The PDK used here is IHP SG13G2 with a modified .lib file: the timing, capacitance and power values were changed, while the .lef, .gds and wire RC files are unchanged. All results below are for the modified .lib, and differ from what the original PDK gives.

File: src/rtl/fcpu_pkg.sv
// Shared fetch-path types and widths for the fcpu core.
package fcpu_pkg;

  localparam int CRAM_ADDR_W      = 15;
  localparam int DATA_W           = 32;
  localparam int FQ_DEPTH_DEFAULT = 8;

  // One scheduler beat as held in the fetch queue.
  typedef struct packed {
    logic [CRAM_ADDR_W-1:0] pc;
    logic [DATA_W-1:0]      inst;
    logic                   taken;
    logic [CRAM_ADDR_W-1:0] true_pc;
  } fq_entry_t;

endpackage

File: src/rtl/fetch_queue.sv
// Fetch queue: ring FIFO between the instruction scheduler and decode.
// Head is presented first-word fall-through; a flush (mispredict redirect)
// empties the ring and adds the discarded occupancy to a saturating counter.
module fetch_queue
  import fcpu_pkg::*;
#(
  parameter int DEPTH     = FQ_DEPTH_DEFAULT,
  parameter int AF_MARGIN = 2,
  parameter int CNT_W     = $clog2(DEPTH) + 1
) (
  input  logic                   clk,
  input  logic                   rst,
  input  logic [CRAM_ADDR_W-1:0] i_pc,
  input  logic                   i_valid,
  input  logic [DATA_W-1:0]      i_inst,
  input  logic                   i_taken,
  input  logic [CRAM_ADDR_W-1:0] i_true_pc,
  output logic                   o_sched_ce,
  input  logic                   i_flush,
  output logic                   o_valid,
  output logic [CRAM_ADDR_W-1:0] o_pc,
  output logic [DATA_W-1:0]      o_inst,
  output logic                   o_taken,
  output logic [CRAM_ADDR_W-1:0] o_true_pc,
  input  logic                   i_ready,
  output logic [CNT_W-1:0]       o_count,
  output logic [15:0]            o_flush_cnt
);

  localparam int               PTR_W    = $clog2(DEPTH);
  localparam logic [CNT_W-1:0] CE_LIMIT = CNT_W'(DEPTH - AF_MARGIN);

  fq_entry_t        r_mem [DEPTH];
  logic [DEPTH-1:0] r_ent_vld;
  logic [PTR_W-1:0] r_head;
  logic [PTR_W-1:0] r_tail;
  logic [CNT_W-1:0] r_count;
  logic [15:0]      r_flush_cnt;

  logic             w_valid;
  logic             w_ce;
  logic             w_push;
  logic             w_pop;
  logic [16:0]      w_flush_sum;
  fq_entry_t        w_in;
  fq_entry_t        w_head;

  // ce looks only at registered occupancy, so there is no loop through the scheduler.
  assign w_valid     = (r_count != '0);
  assign w_ce        = !rst && (r_count < CE_LIMIT);
  assign w_push      = i_valid && w_ce && !i_flush;
  assign w_pop       = w_valid && i_ready && !i_flush;
  assign w_flush_sum = {1'b0, r_flush_cnt} + 17'(r_count);

  assign w_in.pc      = i_pc;
  assign w_in.inst    = i_inst;
  assign w_in.taken   = i_taken;
  assign w_in.true_pc = i_true_pc;

  // Head entry, forced to zero whenever the queue is empty.
  always_comb begin
    w_head = '0;
    if (w_valid && r_ent_vld[r_head]) begin
      w_head = r_mem[r_head];
    end
  end

  // Entry payload storage; contents only matter behind a set valid bit.
  always_ff @(posedge clk) begin
    if (w_push) begin
      r_mem[r_tail] <= w_in;
    end
  end

  // Pointers, occupancy, entry valid bits and the flush statistic.
  always_ff @(posedge clk or posedge rst) begin
    if (rst) begin
      r_head      <= '0;
      r_tail      <= '0;
      r_count     <= '0;
      r_ent_vld   <= '0;
      r_flush_cnt <= '0;
    end else if (i_flush) begin
      r_head      <= '0;
      r_tail      <= '0;
      r_count     <= '0;
      r_ent_vld   <= '0;
      r_flush_cnt <= w_flush_sum[16] ? 16'hFFFF : w_flush_sum[15:0];
    end else begin
      if (w_push) begin
        r_tail            <= r_tail + PTR_W'(1);
        r_ent_vld[r_tail] <= 1'b1;
      end
      if (w_pop) begin
        r_head <= r_head + PTR_W'(1);
        if (!(w_push && (r_tail == r_head))) begin
          r_ent_vld[r_head] <= 1'b0;
        end
      end
      r_count <= r_count + CNT_W'(w_push) - CNT_W'(w_pop);
    end
  end

  assign o_sched_ce  = w_ce;
  assign o_valid     = w_valid;
  assign o_pc        = w_head.pc;
  assign o_inst      = w_head.inst;
  assign o_taken     = w_head.taken;
  assign o_true_pc   = w_head.true_pc;
  assign o_count     = r_count;
  assign o_flush_cnt = r_flush_cnt;

endmodule
File: config.mk
export PLATFORM = ihp-sg13g2
export DESIGN_NAME = fetch_queue
export DESIGN_NICKNAME = d
export VERILOG_FILES = /design/src/rtl/fcpu_pkg.sv /design/src/rtl/fetch_queue.sv
export SDC_FILE = /design/constraint.sdc
export NUM_CORES = 1
export LEC_CHECK = 0
export ABC_AREA = 1
export BUFFER_PORTS_ARGS = -buffer_cell sg13g2_buf_2
export CAP_MARGIN = 10
export CELL_PAD_IN_SITES_DETAIL_PLACEMENT = 1
export CELL_PAD_IN_SITES_GLOBAL_PLACEMENT = 1
export CORE_MARGIN = 25
export CORE_UTILIZATION = 35
export CTS_BUF_LIST = sg13g2_buf_8
export CTS_CLUSTER_DIAMETER = 40
export CTS_CLUSTER_SIZE = 5
export DETAILED_ROUTE_END_ITERATION = 10
export LIB_FILES = /design/modified/sg13g2_stdcell_typ_1p20V_25C.lib
export PLACE_DENSITY_LB_ADDON = 0.1
export SYNTH_ARGS = -nofsm -noshare
export SYNTH_HDL_FRONTEND = slang
export SYNTH_SLANG_ARGS = --single-unit
File: constraint.sdc
create_clock -name clk -period 1.3 [get_ports clk]
set_input_delay 0.13 -clock clk [delete_from_list [all_inputs] [get_ports clk]]
set_output_delay 0.13 -clock clk [all_outputs]
set_load 0.005 [all_outputs]
File: ihp-sg13g2_excerpts/config.mk
# Excerpt of ihp-sg13g2/config.mk
# A value set with ?= is a default, which the design's own settings replace.
export DONT_USE_CELLS += \
sg13g2_lgcp_1 \
sg13g2_sighold \
sg13g2_slgcp_1 \
sg13g2_dfrbp_2
export IO_PLACER_V ?= Metal2
export IO_PLACER_H ?= Metal3
export MIN_ROUTING_LAYER    ?= Metal2
export MAX_ROUTING_LAYER    ?= Metal5
File: ihp-sg13g2_excerpts/tech.lef
# Excerpt of ihp-sg13g2/lef/sg13g2_tech.lef
LAYER Metal2
  TYPE ROUTING ;
  DIRECTION VERTICAL ;
  PITCH 0.48 ;
  WIDTH 0.20 ;
END Metal2
LAYER Metal3
  TYPE ROUTING ;
  DIRECTION HORIZONTAL ;
  PITCH 0.42 ;
  WIDTH 0.20 ;
END Metal3
LAYER Metal4
  TYPE ROUTING ;
  DIRECTION VERTICAL ;
  PITCH 0.48 ;
  WIDTH 0.20 ;
END Metal4
LAYER Metal5
  TYPE ROUTING ;
  DIRECTION HORIZONTAL ;
  PITCH 0.42 ;
  WIDTH 0.20 ;
END Metal5
# Excerpt of ihp-sg13g2/lef/sg13g2_stdcell.lef
SITE CoreSite
  CLASS CORE ;
  SIZE 0.48 BY 3.78 ;
END CoreSite
File: ihp-sg13g2_excerpts/setRC.tcl
# Excerpt of ihp-sg13g2/setRC.tcl
# kohm/um and pF/um, for estimates until the routed wires are extracted.
set_layer_rc -layer Metal2 -resistance 2.53519E-03 -capacitance 1.69121E-04
set_layer_rc -layer Metal3 -resistance 1.54329E-03 -capacitance 1.82832E-04
set_layer_rc -layer Metal4 -resistance 6.31424E-04 -capacitance 1.66454E-04
set_layer_rc -layer Metal5 -resistance 6.84051E-04 -capacitance 8.57431E-05
set_wire_rc -signal -resistance 2.07259E-03 -capacitance 1.73072E-04
set_wire_rc -clock -resistance 2.48603E-03 -capacitance 1.44812E-04
File: ihp-sg13g2_excerpts/modified/cells.lib
/* modified .lib (not the original values) */
/* An excerpt, not the whole library; the values are the modified ones that the flow read. It holds,
   for a selection of cell families, the type with the most instances after synthesis of the first
   run. Some cells of the worst setup path after layout of the first run are included. Delay tables
   are given for some arcs of that path, cut to the rows and columns near its slews and loads. Where
   several tables fit an arc's edges, the slowest sets its delay; tables that set no delay on this
   path are left out. Further tables are examples, with their first few index points only. Other
   cells, attributes and tables are omitted. */
/* /design/modified/sg13g2_stdcell_typ_1p20V_25C.lib (modified) */
library (sg13g2_stdcell_typ_1p20V_25C) {
  delay_model : table_lookup;
  capacitive_load_unit (1,pf);
  leakage_power_unit : "1pW";
  time_unit : "1ns";
  voltage_unit : "1V";
  input_threshold_pct_fall : 50;
  input_threshold_pct_rise : 50;
  nom_voltage : 1.2;
  output_threshold_pct_fall : 50;
  output_threshold_pct_rise : 50;
  slew_lower_threshold_pct_fall : 20;
  slew_lower_threshold_pct_rise : 20;
  slew_upper_threshold_pct_fall : 80;
  slew_upper_threshold_pct_rise : 80;
  power_lut_template (POWER_7x7ds1) {
    variable_1 : input_transition_time;
    variable_2 : total_output_net_capacitance;
  }
  lu_table_template (TIMING_DELAY_7x7ds1) {
    variable_1 : input_net_transition;
    variable_2 : total_output_net_capacitance;
  }
  power_lut_template (passive_POWER_7x1ds1) {
    variable_1 : input_transition_time;
  }
  cell (sg13g2_a21oi_1) {
    area : 9.072;
    cell_leakage_power : 175.15;
    pin (Y) {
      direction : "output";
      function : "!((A1*A2)+B1)";
    }
    pin (A1) {
      direction : "input";
      capacitance : 0.0022303;
      rise_capacitance : 0.00220958;
      fall_capacitance : 0.00225102;
    }
    pin (A2) {
      direction : "input";
      capacitance : 0.00225662;
      rise_capacitance : 0.00229091;
      fall_capacitance : 0.00222234;
    }
    pin (B1) {
      direction : "input";
      capacitance : 0.00212993;
      rise_capacitance : 0.00218211;
      fall_capacitance : 0.00207776;
    }
  }
  cell (sg13g2_a221oi_1) {
    area : 14.5152;
    pin (Y) {
      direction : "output";
      function : "!((A1*A2)+(B1*B2)+C1)";
      timing () {
        related_pin : "C1";
        timing_sense : negative_unate;
        timing_type : combinational;
        when : "(!A1 * !A2 * B1 * !B2)";
        cell_fall (TIMING_DELAY_7x7ds1) {
          index_1 ("0.0186, 0.0966, 0.174");
          index_2 ("0.001, 0.0234, 0.039");
          values ( \
            "0.0188746, 0.0574943, 0.0834945", \
            "0.0376847, 0.0924315, 0.120514", \
            "0.0478448, 0.11876, 0.151591" \
          );
        }
      }
    }
    pin (A1) {
      direction : "input";
      capacitance : 0.00219525;
      rise_capacitance : 0.00217652;
      fall_capacitance : 0.00221397;
    }
    pin (A2) {
      direction : "input";
      capacitance : 0.00222183;
      rise_capacitance : 0.00225756;
      fall_capacitance : 0.0021861;
    }
    pin (B1) {
      direction : "input";
      capacitance : 0.00216415;
      rise_capacitance : 0.002158;
      fall_capacitance : 0.00217031;
    }
    pin (B2) {
      direction : "input";
      capacitance : 0.00223524;
      rise_capacitance : 0.00228308;
      fall_capacitance : 0.0021874;
    }
    pin (C1) {
      direction : "input";
      capacitance : 0.00211337;
      rise_capacitance : 0.00217069;
      fall_capacitance : 0.00205604;
    }
  }
  cell (sg13g2_and3_1) {
    area : 12.7008;
    cell_leakage_power : 212.66;
    pin (X) {
      direction : "output";
      function : "(A*B*C)";
      timing () {
        related_pin : "A";
        timing_sense : positive_unate;
        timing_type : combinational;
        cell_rise (TIMING_DELAY_7x7ds1) {
          index_1 ("0.0186, 0.0966, 0.174");
          index_2 ("0.001, 0.0234, 0.039");
          values ( \
            "0.0925974, 0.170473, 0.215755", \
            "0.125351, 0.203753, 0.249331", \
            "0.149194, 0.229177, 0.274778" \
          );
        }
      }
    }
    pin (A) {
      direction : "input";
      capacitance : 0.00233286;
      rise_capacitance : 0.00232631;
      fall_capacitance : 0.0023394;
    }
    pin (B) {
      direction : "input";
      capacitance : 0.00231326;
      rise_capacitance : 0.00235201;
      fall_capacitance : 0.00227451;
    }
    pin (C) {
      direction : "input";
      capacitance : 0.00232068;
      rise_capacitance : 0.00237048;
      fall_capacitance : 0.00227088;
    }
  }
  cell (sg13g2_buf_1) {
    area : 7.2576;
    cell_leakage_power : 198.571;
    pin (X) {
      direction : "output";
      function : "A";
    }
    pin (A) {
      direction : "input";
      capacitance : 0.00158437;
      rise_capacitance : 0.00160491;
      fall_capacitance : 0.00156383;
    }
  }
  cell (sg13g2_buf_4) {
    area : 14.5152;
    pin (X) {
      direction : "output";
      function : "A";
      timing () {
        related_pin : "A";
        timing_sense : positive_unate;
        timing_type : combinational;
        cell_rise (TIMING_DELAY_7x7ds1) {
          index_1 ("0.0186, 0.0966");
          index_2 ("0.001, 0.0936");
          values ( \
            "0.0425176, 0.0878832", \
            "0.0675372, 0.113612" \
          );
        }
      }
    }
    pin (A) {
      direction : "input";
      capacitance : 0.00259151;
      rise_capacitance : 0.00270144;
      fall_capacitance : 0.00248158;
    }
  }
  cell (sg13g2_dfrbpq_1) {
    area : 48.9888;
    cell_leakage_power : 730.038;
    pin (Q) {
      direction : "output";
      function : "IQ";
    }
    pin (CLK) {
      direction : "input";
      capacitance : 0.00254811;
      rise_capacitance : 0.0027318;
      fall_capacitance : 0.00233379;
      internal_power () {
        rise_power (passive_POWER_7x1ds1) {
          index_1 ("0.0186, 0.0966");
          values ( \
            "0.0144713, 0.0139653" \
          );
        }
      }
    }
    pin (D) {
      direction : "input";
      capacitance : 0.00130605;
      rise_capacitance : 0.00129677;
      fall_capacitance : 0.00131534;
    }
    pin (RESET_B) {
      direction : "input";
      capacitance : 0.00467973;
      rise_capacitance : 0.00468886;
      fall_capacitance : 0.00467211;
    }
    ff (IQ,IQN) {
      clear : "RESET_B'";
      clocked_on : "CLK";
      next_state : "D";
    }
  }
  cell (sg13g2_dfrbpq_2) {
    area : 50.8032;
    pin (Q) {
      direction : "output";
      function : "IQ";
      timing () {
        related_pin : "CLK";
        timing_sense : non_unate;
        timing_type : rising_edge;
        cell_rise (TIMING_DELAY_7x7ds1) {
          index_1 ("0.0186, 0.0966, 0.174");
          index_2 ("0.001, 0.0468, 0.078");
          values ( \
            "0.142357, 0.203358, 0.240383", \
            "0.174274, 0.235267, 0.272264", \
            "0.196108, 0.257088, 0.29405" \
          );
        }
      }
    }
    pin (CLK) {
      direction : "input";
      capacitance : 0.00255674;
      rise_capacitance : 0.00274074;
      fall_capacitance : 0.00234205;
    }
    pin (D) {
      direction : "input";
      capacitance : 0.00130942;
      rise_capacitance : 0.00130026;
      fall_capacitance : 0.00131858;
    }
    pin (RESET_B) {
      direction : "input";
      capacitance : 0.00472026;
      rise_capacitance : 0.00472979;
      fall_capacitance : 0.00471232;
    }
    ff (IQ,IQN) {
      clear : "RESET_B'";
      clocked_on : "CLK";
      next_state : "D";
    }
  }
  cell (sg13g2_inv_1) {
    area : 5.4432;
    cell_leakage_power : 105.845;
    pin (Y) {
      direction : "output";
      function : "!(A)";
      timing () {
        related_pin : "A";
        timing_sense : negative_unate;
        timing_type : combinational;
        cell_rise (TIMING_DELAY_7x7ds1) {
          index_1 ("0.0186, 0.0966, 0.174");
          index_2 ("0.001, 0.0234");
          values ( \
            "0.0133671, 0.055183", \
            "0.0258917, 0.0827964", \
            "0.0321485, 0.10467" \
          );
        }
      }
    }
    pin (A) {
      direction : "input";
      capacitance : 0.0026954;
      rise_capacitance : 0.00274405;
      fall_capacitance : 0.00264677;
    }
  }
  cell (sg13g2_mux2_1) {
    area : 18.144;
    cell_leakage_power : 472.971;
    pin (X) {
      direction : "output";
      function : "(!S*A0)+(S*A1)";
      timing () {
        related_pin : "A0";
        timing_sense : positive_unate;
        timing_type : combinational;
        cell_rise (TIMING_DELAY_7x7ds1) {
          index_1 ("0.0186, 0.0966");
          index_2 ("0.001, 0.0234, 0.039");
          values ( \
            "0.0738744, 0.139909, 0.181417", \
            "0.107082, 0.173428, 0.215026" \
          );
        }
      }
    }
    pin (A0) {
      direction : "input";
      capacitance : 0.00228005;
      rise_capacitance : 0.00231487;
      fall_capacitance : 0.00224523;
    }
    pin (A1) {
      direction : "input";
      capacitance : 0.00236538;
      rise_capacitance : 0.00240006;
      fall_capacitance : 0.0023307;
    }
    pin (S) {
      direction : "input";
      capacitance : 0.00414125;
      rise_capacitance : 0.0041792;
      fall_capacitance : 0.0041033;
    }
  }
  cell (sg13g2_nand2_1) {
    area : 7.2576;
    cell_leakage_power : 133.243;
    pin (Y) {
      direction : "output";
      function : "!(A*B)";
      internal_power () {
        related_pin : "B";
        rise_power (POWER_7x7ds1) {
          index_1 ("0.0186, 0.0966");
          index_2 ("0.001, 0.0234");
          values ( \
            "0.00235932, 0.00253777", \
            "0.00217481, 0.00237313" \
          );
        }
      }
    }
    pin (A) {
      direction : "input";
      capacitance : 0.00256848;
      rise_capacitance : 0.0026056;
      fall_capacitance : 0.00253136;
    }
    pin (B) {
      direction : "input";
      capacitance : 0.00265053;
      rise_capacitance : 0.00275547;
      fall_capacitance : 0.00254558;
    }
  }
  cell (sg13g2_nand2_2) {
    area : 10.8864;
    pin (Y) {
      direction : "output";
      function : "!(A*B)";
      timing () {
        related_pin : "B";
        timing_sense : negative_unate;
        timing_type : combinational;
        cell_fall (TIMING_DELAY_7x7ds1) {
          index_1 ("0.0186, 0.0966, 0.174");
          index_2 ("0.001, 0.0468");
          values ( \
            "0.0234779, 0.0932295", \
            "0.0401488, 0.119107", \
            "0.0495084, 0.141192" \
          );
        }
      }
    }
    pin (A) {
      direction : "input";
      capacitance : 0.00497654;
      rise_capacitance : 0.00505896;
      fall_capacitance : 0.00489414;
    }
    pin (B) {
      direction : "input";
      capacitance : 0.00508469;
      rise_capacitance : 0.00529756;
      fall_capacitance : 0.00487182;
    }
  }
  cell (sg13g2_nor2_1) {
    area : 7.2576;
    cell_leakage_power : 85.4112;
    pin (Y) {
      direction : "output";
      function : "!(A+B)";
    }
    pin (A) {
      direction : "input";
      capacitance : 0.00206766;
      rise_capacitance : 0.00204828;
      fall_capacitance : 0.00208704;
    }
    pin (B) {
      direction : "input";
      capacitance : 0.00198496;
      rise_capacitance : 0.00203508;
      fall_capacitance : 0.00193483;
    }
  }
  cell (sg13g2_nor2_2) {
    area : 10.8864;
    pin (Y) {
      direction : "output";
      function : "!(A+B)";
      timing () {
        related_pin : "A";
        timing_sense : negative_unate;
        timing_type : combinational;
        cell_rise (TIMING_DELAY_7x7ds1) {
          index_1 ("0.0186, 0.0966");
          index_2 ("0.001, 0.0234, 0.039");
          values ( \
            "0.0338794, 0.0913346, 0.130342", \
            "0.0539462, 0.117732, 0.157424" \
          );
        }
      }
    }
    pin (A) {
      direction : "input";
      capacitance : 0.00394626;
      rise_capacitance : 0.00391517;
      fall_capacitance : 0.00397735;
    }
    pin (B) {
      direction : "input";
      capacitance : 0.00381094;
      rise_capacitance : 0.00391076;
      fall_capacitance : 0.00371111;
    }
  }
  cell (sg13g2_o21ai_1) {
    area : 9.072;
    cell_leakage_power : 184.894;
    pin (Y) {
      direction : "output";
      function : "!((A1+A2)*B1)";
      timing () {
        related_pin : "B1";
        timing_sense : negative_unate;
        timing_type : combinational;
        when : "(!A1 * A2)";
        cell_rise (TIMING_DELAY_7x7ds1) {
          index_1 ("0.0186, 0.0966");
          index_2 ("0.001, 0.0234, 0.039");
          values ( \
            "0.0262113, 0.103863, 0.156151", \
            "0.049992, 0.147256, 0.200681" \
          );
        }
      }
      internal_power () {
        related_pin : "B1";
        rise_power (POWER_7x7ds1) {
          index_1 ("0.0186, 0.0966, 0.174");
          index_2 ("0.001, 0.0234");
          values ( \
            "0.00243386, 0.00317192", \
            "0.00221345, 0.00283272", \
            "0.00242654, 0.00262483" \
          );
        }
      }
    }
    pin (A1) {
      direction : "input";
      capacitance : 0.00262981;
      rise_capacitance : 0.00270206;
      fall_capacitance : 0.00255756;
    }
    pin (A2) {
      direction : "input";
      capacitance : 0.00260567;
      rise_capacitance : 0.00275148;
      fall_capacitance : 0.00245985;
    }
    pin (B1) {
      direction : "input";
      capacitance : 0.00250351;
      rise_capacitance : 0.0025737;
      fall_capacitance : 0.00243332;
    }
  }
  cell (sg13g2_or2_1) {
    area : 9.072;
    cell_leakage_power : 226.343;
    pin (X) {
      direction : "output";
      function : "(A+B)";
      timing () {
        related_pin : "A";
        timing_sense : positive_unate;
        timing_type : combinational;
        cell_rise (TIMING_DELAY_7x7ds1) {
          index_1 ("0.0186, 0.0966");
          index_2 ("0.001, 0.0234, 0.039");
          values ( \
            "0.0310017, 0.0672876, 0.0911757", \
            "0.0514417, 0.0880154, 0.111933" \
          );
        }
      }
    }
    pin (A) {
      direction : "input";
      capacitance : 0.00165406;
      rise_capacitance : 0.00164773;
      fall_capacitance : 0.00166039;
    }
    pin (B) {
      direction : "input";
      capacitance : 0.00153907;
      rise_capacitance : 0.0015738;
      fall_capacitance : 0.00150433;
    }
  }
  cell (sg13g2_tiehi) {
    area : 7.2576;
    cell_leakage_power : 69.6793;
    pin (L_HI) {
      direction : "output";
      function : "1";
    }
  }
  cell (sg13g2_xnor2_1) {
    area : 14.5152;
    cell_leakage_power : 216.191;
    pin (Y) {
      direction : "output";
      function : "!(A^B)";
      timing () {
        related_pin : "A";
        timing_sense : non_unate;
        timing_type : combinational;
        cell_rise (TIMING_DELAY_7x7ds1) {
          index_1 ("0.0186, 0.0966, 0.174");
          index_2 ("0.001, 0.0234, 0.039");
          values ( \
            "0.0543961, 0.186415, 0.276347", \
            "0.0819378, 0.218583, 0.308879", \
            "0.0990472, 0.246367, 0.337443" \
          );
        }
      }
    }
    pin (A) {
      direction : "input";
      capacitance : 0.00556557;
      rise_capacitance : 0.00559843;
      fall_capacitance : 0.00553271;
    }
    pin (B) {
      direction : "input";
      capacitance : 0.00503743;
      rise_capacitance : 0.00505851;
      fall_capacitance : 0.00501634;
    }
  }
}
Results with the modified .lib:
Use of the excerpt's cells after synthesis of the first run
{ "synth_cell_usage": {"columns": ["cell", "count", "total_area_um2"], "rows": [
  ["o21ai_1", 578, 5243.6],
  ["dfrbpq_1", 538, 26356.0],
  ["nand2_1", 515, 3737.7],
  ["a21oi_1", 293, 2658.1],
  ["inv_1", 273, 1486.0],
  ["nor2_1", 262, 1901.5],
  ["buf_1", 140, 1016.1],
  ["a221oi_1", 56, 812.9],
  ["buf_4", 42, 609.6],
  ["nand2_2", 13, 141.5],
  ["xnor2_1", 8, 116.1],
  ["nor2_2", 3, 32.7],
  ["and3_1", 2, 25.4],
  ["mux2_1", 1, 18.1],
  ["or2_1", 1, 9.1],
  ["tiehi", 1, 7.3],
  ["types not in the excerpt (15)", 200, 2156.5],
  ["all cells", 2926, 46328.1]
]} }

Slew, load and delay along the final worst setup path of the first run
With extracted wires. A load is pins plus wire; the timer also models wire resistance, so a delay can differ from the table's value at that load.
{ "layout_path_start": {"path_type": "flip-flop to output port", "launch_clock_arrival_ns": 0.2258} }
{ "layout_arcs": {"columns": ["cell", "arc", "edge_in_out", "wire_delay_in_ns", "in_slew_ns", "fanout", "load_cap_pF", "cell_delay_ns"], "rows": [
  ["dfrbpq_2", "CLK->Q", "rise->rise", 0.0000, 0.0141, 7, 0.0396, 0.1916],
  ["buf_1", "A->X", "rise->rise", 0.0006, 0.0769, 1, 0.0072, 0.0557],
  ["nand2_2", "B->Y", "rise->fall", 0.0000, 0.0240, 5, 0.0299, 0.0687],
  ["nor2_2", "A->Y", "fall->rise", 0.0004, 0.0683, 2, 0.0086, 0.0676],
  ["buf_2", "A->X", "rise->rise", 0.0000, 0.0478, 4, 0.0243, 0.0633],
  ["buf_2", "A->X", "rise->rise", 0.0007, 0.0358, 5, 0.0300, 0.0650],
  ["buf_4", "A->X", "rise->rise", 0.0008, 0.0423, 7, 0.0372, 0.0675],
  ["a22oi_1", "A1->Y", "rise->fall", 0.0007, 0.0315, 1, 0.0067, 0.0558],
  ["o21ai_1", "B1->Y", "fall->rise", 0.0001, 0.0495, 1, 0.0064, 0.0562],
  ["a221oi_1", "C1->Y", "rise->fall", 0.0001, 0.0980, 1, 0.0063, 0.0508],
  ["nor2_1", "B->Y", "fall->rise", 0.0001, 0.0733, 1, 0.0055, 0.0686],
  ["buf_2", "A->X", "rise->rise", 0.0000, 0.0608, 1, 0.0079, 0.0522]
]} }
{ "layout_path_end": {"arrival_time_ns": 1.0925, "t_required_ns": 1.1700, "slack_ns": 0.0775} }

Results with the modified .lib:
==> key figures, run 1 <==
Layout
  • Layout net count: 3958
  • Share of post-route cells with drive strength above 1: 0.143
  • Area growth from synthesis to layout: 25.7%
  • Final cell utilization of the core: 0.446
  • Number of antenna diodes: 0
  • Fill cell count: 9099

STA
  • Unrepaired setup endpoints after global routing: yes
  • Final hold violations: 0
  • Max-slew violation total from the final report: 0
  • Max transition margin: 0.904
  • Fin Clk Skew: 12.0 ps
  • Total of endpoints with negative setup slack in the final report: 0
  • Worst-margin pin slew: 240 ps
  • Setup tns final: 0 ps
  • Maximum clock frequency: 0.818 GHz
  • Period minus WS final: 1220 ps
  • Max-fanout violation count: 1
  • Fraction of the cycle the final worst path needs: 0.940

Floorplan
  • Initial standard-cell utilization of the core: 0.355
  • Placement Rows: 95
  • Area of the core: 130000 µm²
  • Top-level I/O count: 153
  • Die Span Y: 414 µm
  • Number of tapcells: 0
  • Total Die Area: 171000 µm²
  • Die X: 414 µm

CTS
  • CTS sink count: 538
  • Depth of the CTS H-tree: 5
  • CTS buffer count: 192
  • Maximum number of buffers from clock root to sink: 4
  • Clock insertion delay at the later pin of the skew report: 230 ps
  • Clock input transition at the sequential cells of the worst setup and hold paths: 10 ps
  • Clock tree from TritonCTS: done
  • Master cell of the clock root buffer: sg13g2_buf_8

Power
  • Comb power frac: 0.145
  • Peak supply drop: 28.8 mV
  • Register share of total power: 0.541
  • Clock power share: 0.313
  • Total internal power: 0.0588 W
  • Switching Fraction: 0.171
  • Switching pwr: 0.0121 W
  • Power density over the cells: 1220 nW/µm²
  • Pwr Total: 0.0710 W
  • Leakage power: 5670 nW

Critical path
  • Destination of the critical timing path: o_inst[20]
  • Critical Path End Type: primary output
  • Startpoint of the worst-slack reg-to-reg timing path: o_count[3]
  • Setup slack of the worst register-to-register path: 190 ps
  • Number of cells on the worst reg-to-reg path: 12
  • Critical Path Start Type: flop
  • Critical Path Most Common Cell: sg13g2_buf_2
  • Capturing point of the worst reg2reg path: r_mem[1][40]
  • Type of the setup path with the least slack: flop to primary output
  • Critical path's slowest cell: sg13g2_dfrbpq_2
  • Arrival time worst endpoint: 1090 ps
  • Crit path cell chain: buf_1 > nand2_2 > nor2_2 > buf_2 > buf_2 > buf_4 > a22oi_1 > o21ai_1 > a221oi_1 > nor2_1 > buf_2
  • Required time at the endpoint of the critical path: 1170 ps
  • Maximum single-stage delay on the critical path: 190 ps
  • Maximum fanout along the worst path: 7
  • Worst setup path start: r_head[0]

Route
  • Total length of routed Metal3 wires: 49700 µm
  • Mean routed wirelength per cell: 28.1 µm
  • Post-DRT Antenna Nets: 0
  • Final routed DRC violation total: 0
  • Metal4 Wirelength: 1360 µm
  • Iter 0 DRT Violations: 933
  • Number of iterations in the first detailed-routing pass: 5
  • Wire length the detailed router placed on Metal2: 61000 µm
  • Total vias in the final route: 21630
  • Avg Vias per Cell: 5.42
  • Overall routed net length: 112000 µm

Yosys
  • Top cells by area, synth: sg13g2_dfrbpq_1, sg13g2_o21ai_1, sg13g2_nand2_1
  • Cell variety after synth: 31
  • Synthesized instance count: 2926
  • Most instantiated library cell after synthesis: sg13g2_o21ai_1
  • Average size of a mapped cell: 15.8 µm²
  • Total of flip-flops plus latches after synthesis: 538
  • Synth area leader: sg13g2_dfrbpq_1
  • Top flip-flop cell by instance count after synthesis: sg13g2_dfrbpq_1
  • Commonest cells in the netlist: sg13g2_o21ai_1, sg13g2_dfrbpq_1, sg13g2_nand2_1, sg13g2_a21oi_1, sg13g2_inv_1
  • Syn Std Cell Area: 46300 µm²
  • Post-synth top area share: 0.569
  • Warnings from Yosys: 1
  • Part of the Yosys area used for sequential elements: 0.569

Global route
  • Antenna violations before repair: 1
  • Maximum number of pins on one net before global-route repair: 17
  • Via count of the first global-routing pass: 23452
  • GRT Util Overall: 0.0843
  • Global route overflow: 0
  • Global-route wire length before repair: 170000 µm

Job
  • Reported max-cap violation count: 0

Worst hold path
  • Type of the worst min-delay path: input pin to flop
  • Min-delay src: i_true_pc[8]

Placed design
  • Total half-perimeter wirelength after legalization and detailed placement: 86300 µm
  • Global placer's final weighted congestion: 0.485
  • Number of port buffers: 152

Status
  • Violations in the final reports: max-fanout violations
  • Run status: complete, but fails checks
==> stage by stage <==
stage | std cells | setup slack (ps) | instance area (µm²) | hold WS (ps)
after CTS | 3968 | 4.07 | 57500 | 0.136
after detailed placement | 3644 | 105 | 51200 | 218
final | 3993 | 77.5 | 58200 | 37.9
after global routing | 3993 | -42.1 | 58200 | 0.282
after floorplan | 3429 | 228 | 50000 | 207
after global placement | 3644 | 88.9 | 51200 | 215
==> repair_timing <==
action	CTS	global route
pin swaps	6	40
hold buffers	23	9
gates resized for setup	44	103
hold endpoints to repair	35	13
setup buffers	4	17
endpoints found under the setup margin	63	63
gates cloned	0	0
==> metal layers <==
layer,vias to the layer above,track usage,part of all wire
Metal1,11535,-,-
Metal2,9900,0.205,0.54
Metal3,195,0.138,0.44
Metal4,0,0.000439,0.012
Metal5,-,0,0
==> sequential cells by signal, summed over array words and instances (netlist names) <==
register / flops
o_flush_cnt: 16
r_mem: 504
o_count: 4
r_ent_vld: 8
r_head: 3
r_tail: 3
==> power groups by stage <==
| stage | clock (W) | sequential [W] | combinational, W |
|---|---|---|---|
| 3_3_place_gp | 0 | 0.0384 | 0.00952 |
| 3_5_place_dp | 0 | 0.0385 | 0.00977 |
| 5_1_grt | 0.0233 | 0.0387 | 0.0118 |
| 2_1_floorplan | 0 | 0.0380 | 0.00645 |
| 4_1_cts | 0.0224 | 0.0384 | 0.0100 |
| 6_report | 0.0222 | 0.0384 | 0.0103 |
==> placed cells by master (no fill, tap or decap), drive strengths merged <==
| cell | netlist | layout |
|---|---|---|
| o21ai | 578 | 578 |
| mux2 | 1 | 1 |
| nor3 | 10 | 10 |
| xor2 | 2 | 2 |
| and3 | 2 | 2 |
| nand2b | 19 | 19 |
| inv | 273 | 340 |
| tiehi | 1 | 504 |
| or2 | 1 | 1 |
| nand2 | 528 | 528 |
| nand3 | 19 | 19 |
| dfrbpq | 538 | 538 |
| nand4 | 11 | 11 |
| a21o | 1 | 1 |
| a21oi | 296 | 296 |
| a22oi | 21 | 21 |
| nor2b | 7 | 7 |
| dlygate4sd3 | 0 | 32 |
| nor2 | 265 | 265 |
| buf | 288 | 753 |
| a221oi | 56 | 56 |
| nand3b | 1 | 1 |
| xnor2 | 8 | 8 |
==> layout make-up <==
cell class              count  area, µm²  area share
inverters                 273       1510      0.0259
tie cells                 504       3660      0.0628
repair buffers            555       5120      0.0879
multi-input cells        1826      15700       0.270
clock buffers             230       5430      0.0931
flip-flops and latches    538      26400       0.453
clock inverters            67        417     0.00716
==> kinds of logic after synthesis <==
kind of cell,share of synthesized area
AOI/OAI and AO/OA,0.194
muxes,0.000392
DFF,0.569
xor gates and xnor gates,0.00313
and+or+nand+nor,0.140
buffers and inverters,0.0931
other,0.000157
==> critical path: cells and delay by family, from the launching register on <==
kind                   cells  cell delay, ps
DFF                        1             190
and+or+nand+nor            3             210
AOI/OAI and AO/OA          3             170
buffers and inverters      5             300
==> worst min path at each step <==
stage	endpoint	cells past startpoint
after floorplan	r_mem[5][29]	2
after detailed placement	r_mem[5][40]	2
after global routing	r_mem[0][23]	3
after CTS	r_mem[7][41]	3
after global placement	r_mem[4][44]	2
final	r_mem[7][8]	3
(Power assumes the default switching activity.)
==> run 2, diff against run 1 <==
MAX_ROUTING_LAYER = Metal4   (was default)
Results with the modified .lib:
==> key figures, run 2 (synthesis gave the netlist of run 1 again) <==
Status
  • Run status: complete, but fails checks
  • Violations in the final reports: max-fanout violations

Layout
  • Fill cell count: 9104
  • Final cell utilization of the core: 0.446
  • Top library cells by usage in the layout, fill and taps aside: sg13g2_o21ai_1, sg13g2_dfrbpq_1, sg13g2_nand2_1
  • Share of post-route cells with drive strength above 1: 0.142
  • Layout net count: 3957
  • Most common library cell in the layout ignoring fill and taps: sg13g2_o21ai_1
  • Number of antenna diodes: 0
  • Most flops, register: r_mem
  • Area growth from synthesis to layout: 25.7%
  • Flip-flop count of the largest register after layout: 504

Critical path
  • Maximum fanout along the worst path: 8
  • Required time at the endpoint of the critical path: 1170 ps
  • Startpoint of the worst-slack reg-to-reg timing path: o_count[3]
  • Arrival time worst endpoint: 1060 ps
  • Critical Path End Type: primary output
  • Worst setup path start: r_head[0]
  • Type of the setup path with the least slack: flop to primary output
  • Critical Path Start Type: flop
  • Setup slack of the worst register-to-register path: 190 ps

STA
  • Max transition margin: 0.910
  • Unrepaired setup endpoints after global routing: yes
  • Fraction of the cycle the final worst path needs: 0.914
  • Max-fanout violation count: 1
  • Max-slew violation total from the final report: 0
  • Maximum clock frequency: 0.842 GHz
  • Final hold violations: 0
  • Fin Clk Skew: 13.2 ps
  • Period minus WS final: 1190 ps
  • Total of endpoints with negative setup slack in the final report: 0
  • Worst-margin pin slew: 227 ps

Placed design
  • Global placer's final weighted congestion: 0.599
  • Total half-perimeter wirelength after legalization and detailed placement: 86300 µm
  • Number of port buffers: 152

Route
  • Total vias in the final route: 21635
  • Mean routed wirelength per cell: 28.1 µm
  • Overall routed net length: 112000 µm
  • Iter 0 DRT Violations: 938
  • Final routed DRC violation total: 0
  • Wire length the detailed router placed on Metal2: 61200 µm
  • Metal4 Wirelength: 1100 µm
  • Avg Vias per Cell: 5.42
  • Post-DRT Antenna Nets: 0
  • Total length of routed Metal3 wires: 49800 µm
  • Number of iterations in the first detailed-routing pass: 4

CTS
  • Clock insertion delay at the later pin of the skew report: 230 ps
  • Depth of the CTS H-tree: 5
  • CTS sink count: 538
  • Clock tree from TritonCTS: done
  • Master cell of the clock root buffer: sg13g2_buf_8
  • CTS buffer count: 192
  • Clock input transition at the sequential cells of the worst setup and hold paths: 10 ps
  • Maximum number of buffers from clock root to sink: 4

Global route
  • GRT Util Overall: 0.116
  • Global-route wire length before repair: 171000 µm
  • Global route overflow: 0
  • Antenna violations before repair: 1
  • Via count of the first global-routing pass: 23558
  • Maximum number of pins on one net before global-route repair: 17

Floorplan
  • Number of tapcells: 0
  • Die X: 414 µm
  • Placement Rows: 95
  • Initial standard-cell utilization of the core: 0.355
  • Die Span Y: 414 µm
  • Area of the core: 130000 µm²
  • Total Die Area: 171000 µm²
  • Top-level I/O count: 153

Power
  • Peak supply drop: 28.9 mV
  • Pwr Total: 0.0710 W
  • Power density over the cells: 1220 nW/µm²
  • Leakage power: 5670 nW

Job
  • Reported max-cap violation count: 0

Worst hold path
  • Min-delay src: i_true_pc[8]
  • Type of the worst min-delay path: input pin to flop
run 2: cell count changes in the layout (fill, tap and decap cells not counted):
cell / before / now
sg13g2_a21oi_1: 286 / 287
sg13g2_a21oi_2: 10 / 9
sg13g2_buf_1: 262 / 265
sg13g2_buf_2: 222 / 217
sg13g2_buf_8: 243 / 244
sg13g2_dfrbpq_1: 532 / 533
sg13g2_dfrbpq_2: 6 / 5
sg13g2_inv_2: 30 / 31
sg13g2_inv_4: 2 / 1
run 2: metrics by stage:
stage	worst slack (ps)	hold slack [ps]	TNS (ps)	cells	area, µm²
after global placement	88.9	215	0	3644	51200
after detailed placement	105	218	0	3644	51200
final	112	40.9	0	3992	58200
after floorplan	228	207	0	3429	50000
after CTS	4.07	0.136	0	3968	57500
after global routing	-32.4	0.136	-548	3992	58200
run 2: critical path, cell delays in order (launching register included):
cell and delay, ps:
sg13g2_dfrbpq_2 190, sg13g2_buf_2 60, sg13g2_buf_8 50, sg13g2_buf_8 50, sg13g2_buf_8 50, sg13g2_buf_4 50, sg13g2_o21ai_1 90, sg13g2_o21ai_1 120
sg13g2_a221oi_1 80, sg13g2_a21oi_1 60, sg13g2_buf_2 50
run 2: repair_timing:
item                                    4_1_cts  5_1_grt
endpoints found under the setup margin       63       63
setup buffers                                 4       16
gates resized for setup                      44       98
hold buffers                                 23        9
hold endpoints to repair                     35       13
pin swaps                                     6       32
run 2: final cells by class:
type / count / area (µm²) / share of cell area
clock buffers: 230 / 5430 / 0.0932
inverters: 273 / 1510 / 0.0259
repair buffers: 554 / 5120 / 0.0880
multi-input cells: 1826 / 15700 / 0.270
flip-flops and latches: 538 / 26400 / 0.453
clock inverters: 67 / 417 / 0.00717
tie cells: 504 / 3660 / 0.0628
run 2: final timing paths:
kind	to	depth (start not counted)
setup / recovery	o_pc[4]	10
hold / removal	r_mem[7][8]	3
setup reg to reg	r_mem[1][37]	12
hold reg to reg	r_mem[5][40]	2
max in group asynchronous	o_flush_cnt[14]	5
min in group asynchronous	o_count[1]	2
run 2: where the power goes:
group	total, W	switching, W	internal (W)
logic	0.0104	0.00533	0.00503
clock network	0.0222	0.00544	0.0168
registers	0.0384	0.00135	0.0371
total	0.0710	0.0121	0.0589
run 2: routing by layer:
| layer | track usage | part of all wire | vias up |
|---|---|---|---|
| Metal1 | - | - | 11543 |
| Metal2 | 0.205 | 0.55 | 9942 |
| Metal3 | 0.138 | 0.44 | 150 |
| Metal4 | 0.000439 | 0.0098 | 0 |
| Metal5 | - | 0 | - |
==> run 3, diff against run 2 <==
CORE_MARGIN = default   (was 25)
Results with the modified .lib:
==> key figures, run 3 (synthesis gave the netlist of run 1 again) <==
Status
  • Run status: complete, but fails checks
  • Violations in the final reports: max-fanout violations

STA
  • Final hold violations: 0
  • Fin Clk Skew: 8.20 ps
  • Unrepaired setup endpoints after global routing: yes
  • Period minus WS final: 1220 ps
  • Maximum clock frequency: 0.816 GHz
  • Max transition margin: 0.905
  • Max-fanout violation count: 1
  • Post-route worst setup slack: 75.0 ps
  • Total of endpoints with negative setup slack in the final report: 0
  • Fraction of the cycle the final worst path needs: 0.942
  • Max-slew violation total from the final report: 0
  • Worst-margin pin slew: 238 ps

Floorplan
  • Area of the core: 130000 µm²
  • Number of tapcells: 0
  • Initial standard-cell utilization of the core: 0.355
  • Top-level I/O count: 153
  • Placement Rows: 95
  • Die Span Y: 399 µm
  • Die X: 399 µm
  • Total Die Area: 159000 µm²

CTS
  • CTS buffer count: 192
  • Maximum number of buffers from clock root to sink: 4
  • Clock input transition at the sequential cells of the worst setup and hold paths: 20 ps
  • Clock tree from TritonCTS: done
  • Depth of the CTS H-tree: 5
  • Master cell of the clock root buffer: sg13g2_buf_8
  • Clock insertion delay at the later pin of the skew report: 230 ps
  • CTS sink count: 538

Power
  • Register share of total power: 0.547
  • Power density over the cells: 1210 nW/µm²
  • Comb power frac: 0.150
  • Leakage power: 5680 nW
  • Switching pwr: 0.0121 W
  • Peak supply drop: 22.0 mV
  • Switching Fraction: 0.173
  • Total internal power: 0.0580 W
  • Clock power share: 0.303

Layout
  • Area growth from synthesis to layout: 25.0%
  • Flip-flop count of the largest register after layout: 504
  • Share of post-route cells with drive strength above 1: 0.148
  • Most common library cell in the layout ignoring fill and taps: sg13g2_o21ai_1
  • Top library cells by usage in the layout, fill and taps aside: sg13g2_o21ai_1, sg13g2_dfrbpq_1, sg13g2_nand2_1
  • Fill cell count: 9128
  • Most flops, register: r_mem
  • Final cell count without fillers: 3976
  • Layout net count: 3944
  • Number of antenna diodes: 0

Job
  • Reported max-cap violation count: 0

Route
  • Number of iterations in the first detailed-routing pass: 5
  • Final routed DRC violation total: 0
  • Overall routed net length: 113000 µm
  • Mean routed wirelength per cell: 28.3 µm
  • Iter 0 DRT Violations: 913
  • Avg Vias per Cell: 5.48
  • Post-DRT Antenna Nets: 0
  • Total vias in the final route: 21781

Global route
  • Antenna violations before repair: 0
  • GRT Util Overall: 0.126
  • Maximum number of pins on one net before global-route repair: 17
  • Global-route wire length before repair: 171000 µm
  • Via count of the first global-routing pass: 23460
  • Global route overflow: 0

Critical path
  • Required time at the endpoint of the critical path: 1170 ps
  • Arrival time worst endpoint: 1090 ps
  • Type of the setup path with the least slack: flop to primary output
  • Startpoint of the worst-slack reg-to-reg timing path: o_count[1]
  • Worst setup path start: r_head[2]
  • Critical Path End Type: primary output
  • Critical Path Start Type: flop
  • Number of cells on the worst reg-to-reg path: 12
  • Setup slack of the worst register-to-register path: 180 ps
  • Maximum fanout along the worst path: 8
  • Destination of the critical timing path: o_pc[5]
  • Capturing point of the worst reg2reg path: r_mem[6][35]

Placed design
  • Number of port buffers: 152
  • Global placer's final weighted congestion: 0.576
  • Cells after DPL: 3639
  • Placement-stage worst setup slack: 38.6 ps
  • Total half-perimeter wirelength after legalization and detailed placement: 86300 µm

Worst hold path
  • Type of the worst min-delay path: input pin to flop
==> run 3: cell count changes in the layout (fill, tap and decap cells not counted), sizes merged <==
cell / delta
buf: -10
dlygate4sd3: -17
inv: +11
==> run 3: area by class of cell <==
cell class                 count  area [µm²]  area share
sequential                   538       26400       0.455
multi-input combinational   1826       15800       0.272
clock buffer                 216        5090      0.0880
timing repair buffer         541        5040      0.0870
tie                          504        3660      0.0632
inverter                     273        1500      0.0258
clock inverter                78         492     0.00849
==> run 3: stage by stage <==
stage / hold slack, ps / cell area [µm²] / power [W] / setup TNS (ps) / util
detailed placement: 216 / 51100 / 0.0483 / 0 / 0.392
CTS: 0.229 / 57200 / 0.0698 / -5.76 / 0.438
floorplan: 207 / 50000 / 0.0444 / 0 / -
global placement: 214 / 51100 / 0.0479 / 0 / 0.392
global route: 0.798 / 57900 / 0.0729 / -779 / 0.444
finish: 39.9 / 57900 / 0.0701 / 0 / 0.444
==> run 3: power by group through the flow <==
stage               Sequential (W)  Combinational (W)  Clock, W
finish                      0.0384             0.0105    0.0212
global route                0.0387             0.0120    0.0223
CTS                         0.0384             0.0101    0.0214
detailed placement          0.0385            0.00980         0
global placement            0.0384            0.00956         0
floorplan                   0.0380            0.00645         0
==> run 3: critical path, stage by stage, from the launching register on <==
cell and delay [ps]:
sg13g2_dfrbpq_2 160, sg13g2_buf_1 50, sg13g2_buf_1 50, sg13g2_nor2_2 20, sg13g2_buf_2 40, sg13g2_buf_2 80, sg13g2_buf_4 60, sg13g2_a22oi_1 50
sg13g2_o21ai_1 50, sg13g2_a221oi_1 160, sg13g2_nor2_1 70, sg13g2_buf_2 50
==> run 3: worst min-delay path by stage <==
stage,start,endpoint,slack (ps),cells after the start
floorplan,r_mem[5][29],r_mem[5][29],210,2
global route,i_inst[16],r_mem[5][32],0.8,3
finish,i_inst[25],r_mem[5][41],40,3
CTS,i_inst[25],r_mem[7][41],0.2,3
detailed placement,r_mem[0][54],r_mem[0][54],220,2
global placement,r_mem[0][20],r_mem[0][20],210,2
==> run 3: timing repair <==
action / CTS / global route
hold buffers: 14 / 1
setup endpoints to repair: 63 / 99
hold endpoints to repair: 19 / 1
pin swaps: 7 / 34
setup buffers: 7 / 23
resized for setup: 45 / 128
==> run 3: layer usage <==
layer,part of all wire,wire length (µm),vias to the layer above,global-route usage
Metal1,-,-,11511,-
Metal2,0.56,62500,10043,0.225
Metal3,0.44,49000,227,0.147
Metal4,0.0094,1060,0,0.000184
Metal5,0,0,-,-
